===== config.mk =====
export PLATFORM = ihp-sg13g2
export DESIGN_NAME = instr_decode
export DESIGN_NICKNAME = d
export VERILOG_FILES = /design/src/rtl/decode_pkg.sv /design/src/rtl/skid_buffer.sv /design/src/rtl/instr_decode.sv
export SDC_FILE = /design/constraint.sdc
export NUM_CORES = 1
export LEC_CHECK = 0
export BUFFER_PORTS_ARGS = -buffer_cell sg13g2_buf_2
export CELL_PAD_IN_SITES_DETAIL_PLACEMENT = 0
export CELL_PAD_IN_SITES_GLOBAL_PLACEMENT = 1
export CORE_MARGIN = 20
export CORE_UTILIZATION = 46
export CTS_BUF_LIST = sg13g2_buf_2
export DETAILED_ROUTE_END_ITERATION = 8
export GPL_TIMING_DRIVEN = 0
export PLACE_DENSITY_LB_ADDON = 0.1
export SLEW_MARGIN = 20
export SYNTH_ARGS = -nofsm -noshare
export SYNTH_HDL_FRONTEND = slang
export SYNTH_HIERARCHICAL = 1
export SYNTH_SLANG_ARGS = --single-unit

===== constraint.sdc =====
create_clock -name clk -period 1.1 [get_ports clk]
set_input_delay 0.055 -clock clk [delete_from_list [all_inputs] [get_ports clk]]
set_output_delay 0.055 -clock clk [all_outputs]
set_load 0.02 [all_outputs]

===== src/rtl/decode_pkg.sv =====
// Shared types for the instruction decode stage: field widths, opcode
// encodings, the packed instruction layout and the decode FSM states.
package decode_pkg;

    localparam int INSTR_W  = 9;
    localparam int OPCODE_W = 3;
    localparam int REG_W    = 2;
    localparam int IMM_W    = 2;

    typedef enum logic [OPCODE_W-1:0] {
        OP_NOP  = 3'b000,
        OP_ADD  = 3'b001,
        OP_SUB  = 3'b010,
        OP_AND  = 3'b011,
        OP_OR   = 3'b100,
        OP_LD   = 3'b101,
        OP_ST   = 3'b110,
        OP_SWAP = 3'b111
    } opcode_e;

    // Field order matches the raw bit layout, so a cast splits the word.
    typedef struct packed {
        logic [OPCODE_W-1:0] opcode;
        logic [REG_W-1:0]    reg1;
        logic [REG_W-1:0]    reg2;
        logic [IMM_W-1:0]    imm;
    } instr_t;

    typedef enum logic {
        RUN    = 1'b0,
        HALTED = 1'b1
    } state_e;

    function automatic logic is_swap(input logic [OPCODE_W-1:0] op);
        return op == OP_SWAP;
    endfunction

endpackage


===== src/rtl/skid_buffer.sv =====
// Two-entry valid/ready stage: an output register plus one skid register,
// with a registered upstream ready so no combinational path crosses the stage.
module skid_buffer #(
    parameter int WIDTH = 8
) (
    input  logic             clk,
    input  logic             reset,
    input  logic             allow,
    input  logic             in_valid,
    input  logic [WIDTH-1:0] in_data,
    output logic             in_ready,
    input  logic             pop,
    output logic             out_valid,
    output logic [WIDTH-1:0] out_data
);

    logic [WIDTH-1:0] out_q;
    logic [WIDTH-1:0] out_d;
    logic             out_valid_q;
    logic             out_valid_d;
    logic [WIDTH-1:0] skid_q;
    logic [WIDTH-1:0] skid_d;
    logic             skid_valid_q;
    logic             skid_valid_d;
    logic             ready_q;
    logic             push;
    logic             out_free;

    assign push     = in_valid && ready_q;
    assign out_free = !out_valid_q || pop;

    always_comb begin
        out_d        = out_q;
        out_valid_d  = out_valid_q;
        skid_d       = skid_q;
        skid_valid_d = skid_valid_q;
        if (out_free) begin
            if (skid_valid_q) begin
                out_d        = skid_q;
                out_valid_d  = 1'b1;
                skid_d       = in_data;
                skid_valid_d = push;
            end else if (push) begin
                // Empty skid and a free output slot: bypass straight in.
                out_d       = in_data;
                out_valid_d = 1'b1;
            end else begin
                out_valid_d = 1'b0;
            end
        end else if (push) begin
            skid_d       = in_data;
            skid_valid_d = 1'b1;
        end
    end

    always_ff @(posedge clk or negedge reset) begin
        if (!reset) begin
            out_q        <= '0;
            out_valid_q  <= 1'b0;
            skid_q       <= '0;
            skid_valid_q <= 1'b0;
            ready_q      <= 1'b0;
        end else begin
            out_q        <= out_d;
            out_valid_q  <= out_valid_d;
            skid_q       <= skid_d;
            skid_valid_q <= skid_valid_d;
            ready_q      <= allow && !skid_valid_d;
        end
    end

    assign in_ready  = ready_q;
    assign out_valid = out_valid_q;
    assign out_data  = out_q;

endmodule


===== src/rtl/instr_decode.sv =====
// Instruction decode stage: buffers fetched words, splits fields, pulses doSWAP
// and stops accepting on HALT_WORD. Define SWAP_HAZARD_EN for a post-SWAP bubble.
//
// state  | meaning
// RUN    | accepting instructions from fetch
// HALTED | HALT_WORD accepted; buffered words drain, only reset leaves
module instr_decode
    import decode_pkg::*;
#(
    parameter logic [INSTR_W-1:0] HALT_WORD = 9'h000
) (
    input  logic                clk,
    input  logic                reset,
    input  logic                in_valid,
    output logic                in_ready,
    input  logic [INSTR_W-1:0]  instr,
    output logic                out_valid,
    input  logic                out_ready,
    output logic [OPCODE_W-1:0] opcode,
    output logic [REG_W-1:0]    reg1,
    output logic [REG_W-1:0]    reg2,
    output logic [IMM_W-1:0]    imm,
    output logic                doSWAP,
    output logic                halted
);

    state_e             state;
    state_e             state_next;
    logic               allow;
    logic               accept;
    logic               buf_valid;
    logic [INSTR_W-1:0] buf_data;
    logic               hold;
    logic               pop;
    instr_t             fields;

    assign accept = in_valid && in_ready;

    always_ff @(posedge clk or negedge reset) begin
        if (!reset) begin
            state <= RUN;
        end else begin
            state <= state_next;
        end
    end

    always_comb begin
        state_next = state;
        allow      = 1'b0;
        case (state)
            RUN: begin
                if (accept && instr == HALT_WORD) begin
                    state_next = HALTED;
                end else begin
                    allow = 1'b1;
                end
            end
            HALTED: begin
                state_next = HALTED;
            end
            default: begin
                state_next = RUN;
            end
        endcase
    end

    skid_buffer #(
        .WIDTH(INSTR_W)
    ) u_skid (
        .clk      (clk),
        .reset    (reset),
        .allow    (allow),
        .in_valid (in_valid),
        .in_data  (instr),
        .in_ready (in_ready),
        .pop      (pop),
        .out_valid(buf_valid),
        .out_data (buf_data)
    );

`ifdef SWAP_HAZARD_EN
    // One dead cycle after each swap lets the mapping table settle.
    logic bubble_q;

    always_ff @(posedge clk or negedge reset) begin
        if (!reset) begin
            bubble_q <= 1'b0;
        end else begin
            bubble_q <= doSWAP;
        end
    end

    assign hold = bubble_q;
`else
    assign hold = 1'b0;
`endif

    assign fields    = instr_t'(buf_data);
    assign out_valid = buf_valid && !hold;
    assign pop       = out_valid && out_ready;
    assign opcode    = fields.opcode;
    assign reg1      = fields.reg1;
    assign reg2      = fields.reg2;
    assign imm       = fields.imm;
    assign doSWAP    = pop && is_swap(fields.opcode);
    assign halted    = (state == HALTED);

endmodule

==> flow_summary.toml, run 1 <==
[timing]
rsz0062_at_grt = "no"
max_slew_margin_pct = 90.5
drv_fanout = 0
setup_violations = 0
fin_crit_ps = 1050
maxSlewViolCount = 0
finClkSkew_ps = 5.91
timing.final.ws_setup_ps = 50.4
hold_viol = 0
fmaxAchievable_mhz = 953
min_period_over_period_pct = 95.4
tightestPinTransition_ps = 239

[synthesis]
synth_fp_nets = 87
synth_area_sq_mm = 0.00187
yosys.area.top_type = "dfrbpq_1"
synth.avg_cell_area_sq_um = 25.2
synthCells = 74
synth_warnings = 4
synthTopCellsByCount = "mux2_1 (28), dfrbpq_1 (22), inv_1 (3), nor2b_1 (3)"
synthTopCellsByArea = "dfrbpq_1 (58%), mux2_1 (27%), buf_16 (2.4%)"
yosysMostFrequentCell = "mux2_1"
ys_seq_area_share_pct = 57.7
ys_types = 20
synth_top_cell_area_share_pct = 57.7
ys_ff_latch = 22
synth_top_flop_cell = "dfrbpq_1"

[routing]
totalWireLength_microns = 3120
drtIter0Drc = 14
drt-vias-per-instance = 5.81
firstDrtPassIters = 2
routedWlPerCell_microns = 27.6
vias = 657
drt.antenna.violating_nets = 0
drc = 0

[cts]
htree_levels = 2
cts_root_buf = "buf_2"
clk_pin_slew_ps = 70
clk_path_buf_depth = 2
clk_latency_ps = 190
tritoncts = "built"
cts_inserted_buffers = 5
cts_num_sinks = 22
cts_hold_buf = 0

[place]
place_hpwl_microns = 2450
pre_cts_ws_ps = -235
placement.io_buffers = 25
gp_congestion = 0.498

[run_status]
status = "completed"

[die]
core_area_sq_mm = 0.00383
dieHeight_microns = 104
boundaryPins = 26
start_util_pct = 48.7
die-area_sq_mm = 0.0108
tap_cells = 0
fp-row-count = 16
die_w_microns = 104

[setup_path]
crit_required_ps = 1180
setup.worst_path.class = "flip-flop to flip-flop"
start_kind = "flip-flop"
cp.arrival_ps = 1130
cp-end-kind = "flip-flop"
crit_fanout = 8

[final_layout]
diodes = 0
fillers = 204
finalNetCount = 126
syn_to_final_growth_pct = 19.0
drive_gt1_share_pct = 35.4
post-route-util_pct = 58.0
ff_latch_area_sq_mm = 0.00108
multi_input_area_sq_um = 697

[global_routing]
overflow = 0
grt_pass1_vias = 758
grt_first_pass_wirelength_microns = 4980
grt_max_degree = 9
grt_usage_pct = 4.42
antenna_found_initial = 0

[pwr]
p_per_area_mw_per_mm2 = 1460
power.leakage_nw = 114
power_mw = 3.24
irDropWorstVdd_mv = 8.96

[job]
max-cap-violations = 0

[min_path]
hold_path_class = "input port to flip-flop"
-- placed cells by master (no fill, tap or decap), drive strengths merged --
master	instances
a21oi	1
a22oi	1
and2	2
and4	1
buf	40
dfrbpq	22
inv	5
mux2	28
nand2	1
nand2b	2
nand3	1
nand4	1
nor2	1
nor2b	3
nor3	2
nor4	1
or2	1
-- power breakdown --
group          switching [mW]  internal (mW)
Clock                   0.166         0.0964
Sequential              0.144           1.61
Combinational           0.469          0.749
Total                   0.780           2.46
-- layout make-up --
cell class / instances / area share [%]
flip-flops and latches: 22 / 48.6
multi-input cells: 46 / 31.4
repair buffers: 32 / 13.2
plain buffers: 3 / 3.51
clock buffers: 5 / 2.04
inverters: 3 / 0.735
clock inverters: 2 / 0.490
-- critical path, stage by stage (launching register included) --
cell and delay [ps]:
dfrbpq_2 210, and2_2 100, nand2b_2 110, mux2_1 150, buf_8 80, buf_4 120
mux2_1 170
-- cell families after synthesis --
kind of cell / synth area share, %
multiplexers: 27.2
AND/OR/NAND/NOR: 8.94
AO/OA/AOI/OAI: 1.07
flip-flops: 57.7
buffers and inverters: 5.05
-- metal layers --
| metal | share of wire (%) | track usage [%] | wire [microns] |
|---|---|---|---|
| Metal5 | 0 | 0 | 0 |
| Metal2 | 52 | 10.8 | 1640 |
| Metal3 | 47 | 7.33 | 1480 |
| Metal4 | 0.22 | 0 | 7 |
-- what timing repair did --
item,CTS,global route
endpoints found under the setup margin,16,8
endpoints found under the hold margin,0,0
setup buffers,0,1
gates resized for setup,6,1
gates cloned,0,0
-- path summary, 6_finish.rpt --
kind	slack, ps	depth (start not counted)	end	startpoint
worst max-delay path	50	6	u_skid/skid_q[6]$_DFFE_PN0P_	u_skid/out_valid$_DFFE_PN0P_
worst min-delay path	60	2	u_skid/skid_q[1]$_DFFE_PN0P_	instr[1]
worst max register to register	50	6	u_skid/skid_q[6]$_DFFE_PN0P_	u_skid/out_valid$_DFFE_PN0P_
worst min register to register	310	1	halted$_DFF_PN0_	halted$_DFF_PN0_
max in group asynchronous	540	3	u_skid/out_data[0]$_DFFE_PN0P_	reset
min in group asynchronous	250	2	u_skid/skid_q[2]$_DFFE_PN0P_	reset
-- metrics by stage --
stage | cell area (sq um) | hold slack, ps | setup TNS [ps] | cells
3_3_place_gp | 2090 | 262 | 0 | 99
2_1_floorplan | 1870 | 152 | 0 | 74
5_1_grt | 2220 | 47.5 | 0 | 113
3_5_place_dp | 2140 | 266 | -2170 | 105
6_report | 2220 | 60.8 | 0 | 113
4_1_cts | 2210 | 59.4 | 0 | 112
-- flip-flops by register name, summed over array words and instances (netlist names) --
signal               cells
halted                   1
u_skid/skid_valid_q      1
u_skid/out_data          9
u_skid/in_ready          1
u_skid/skid_q            9
u_skid/out_valid         1
No activity file was read; power rests on OpenSTA's default activity.
==> run 2: changes to the inputs <==
- CTS_BUF_LIST: sg13g2_buf_2 -> sg13g2_buf_2 sg13g2_buf_4 sg13g2_buf_8
- GPL_TIMING_DRIVEN: 0 -> 1
==> run 2 against run 1 <==
Compared with the run above:
- via count is 2.9% lower
- wire length is 3.6% lower
- highest routed layer unchanged
- setup slack better by 42 ps
- largest cell class unchanged
- combinational power is 12% lower
- clock skew is 3.0 ps lower
==> flow_summary.toml, run 2 (same netlist as run 1, synthesis figures left out) <==
[final_layout]
syn_to_final_growth_pct = 14.9
ff_latch_area_sq_mm = 0.00108
drive_gt1_share_pct = 32.1
fillers = 211
multi_input_area_sq_um = 695
layout.cells.most_common = "buf_2"
finalNetCount = 125
diodes = 0
layout_common_cells = "buf_2 (33), mux2_1 (28), dfrbpq_1 (21)"

[pwr]
power_mw = 3.09
irDropWorstVdd_mv = 8.00
p_per_area_mw_per_mm2 = 1440
power.leakage_nw = 117

[timing]
min_period_over_period_pct = 91.6
setup-tns-final_ps = 0
fin_crit_ps = 1010
hold_viol = 0
drv_fanout = 0
max_slew_margin_pct = 91.4
finClkSkew_ps = 2.89
maxSlewViolCount = 0
tightestPinTransition_ps = 215
setup_violations = 0
fmaxAchievable_mhz = 992
rsz0062_at_grt = "no"

[cts]
tritoncts = "built"
cts_inserted_buffers = 5
clk_latency_ps = 200
cts_root_buf = "buf_2"
clk_pin_slew_ps = 60
cts.repair.resized = 0
cts_hold_buf = 0
cts_num_sinks = 22
clk_path_buf_depth = 2
post-cts-setup-buffers = 0
htree_levels = 2

[die]
fp-row-count = 16
boundaryPins = 26
dieHeight_microns = 104
die-area_sq_mm = 0.0108
tap_cells = 0
die_w_microns = 104
core_area_sq_mm = 0.00383
start_util_pct = 48.7

[routing]
firstDrtPassIters = 4
drt-vias-per-instance = 5.70
routedWlPerCell_microns = 26.9
vias = 638
totalWireLength_microns = 3010
drtIter0Drc = 34
drc = 0
drt.antenna.violating_nets = 0

[min_path]
hold_path_class = "input port to flip-flop"

[place]
gp_congestion = 0.490
placement.io_buffers = 25
place_hpwl_microns = 2420

[setup_path]
cp.arrival_ps = 1100
crit_fanout = 5
slowest_stage = "dfrbpq_2"
start_kind = "flip-flop"
cpMostUsedCell = "mux2_1"
cp_cell_sequence = "and2_1 -> nand2b_2 -> mux2_1 -> buf_2 -> mux2_1"
max_stage_delay_ps = 210
setup.worst_path.class = "flip-flop to flip-flop"
cp-end-kind = "flip-flop"
crit_required_ps = 1190

[global_routing]
grt_usage_pct = 4.33
grt_first_pass_wirelength_microns = 4770
grt_max_degree = 9
antenna_found_initial = 0
overflow = 0
grt_pass1_vias = 729

[run_status]
status = "completed"

[job]
max-cap-violations = 0
run 2: cell types whose count changed in the layout (fill, tap and decap cells not counted):
| cell | delta |
|---|---|
| buf_8 | -1 |
| buf_4 | -2 |
| buf_16 | -1 |
| and2_1 | +1 |
| buf_1 | +2 |
| buf_2 | +1 |
| and2_2 | -1 |
run 2: worst max-delay path, delay by kind of cell, from the launching register on:
kind / cells / cell delay (ps)
AND/OR/NAND/NOR: 2 / 240
buffers and inverters: 1 / 120
flip-flops: 1 / 210
multiplexers: 2 / 330
run 2: routing by layer:
metal	track usage [%]	wire length, microns
Metal3	7.26	1470
Metal4	0	46
Metal5	0	0
Metal2	10.4	1500
run 2: metrics by stage:
stage	hold slack (ps)	cells	cell area [sq um]	util, %	worst slack [ps]
global route	32.8	112	2140	56.0	30.1
CTS	48.5	112	2140	55.8	4.58
finish	58.6	112	2140	56.0	91.9
detailed placement	266	105	2080	54.3	13.7
floorplan	152	74	1870	-	123
global placement	264	105	2080	54.3	81.4
run 2: report_power, final:
part	internal [mW]	total, mW	switching [mW]
Clock	0.0962	0.262	0.166
Combinational	0.634	1.07	0.438
Sequential	1.61	1.75	0.136
run 2: final timing paths:
kind | start | endpoint | slack [ps] | depth (start not counted)
min | instr[3] | u_skid/skid_q[3]$_DFFE_PN0P_ | 60 | 2
max in group asynchronous | reset | u_skid/skid_q[0]$_DFFE_PN0P_ | 720 | 2
max | u_skid/out_valid$_DFFE_PN0P_ | u_skid/skid_q[7]$_DFFE_PN0P_ | 90 | 5
min reg2reg | halted$_DFF_PN0_ | halted$_DFF_PN0_ | 300 | 1
max reg2reg | u_skid/out_valid$_DFFE_PN0P_ | u_skid/skid_q[7]$_DFFE_PN0P_ | 90 | 5
min in group asynchronous | reset | u_skid/skid_q[4]$_DFFE_PN0P_ | 90 | 1
run 2: final cells by class:
class                   instances  share of cell area (%)
repair buffers                 34                    13.9
clock inverters                 2                   0.508
flip-flops and latches         22                    50.3
multi-input cells              46                    32.4
inverters                       3                   0.761
clock buffers                   5                    2.12
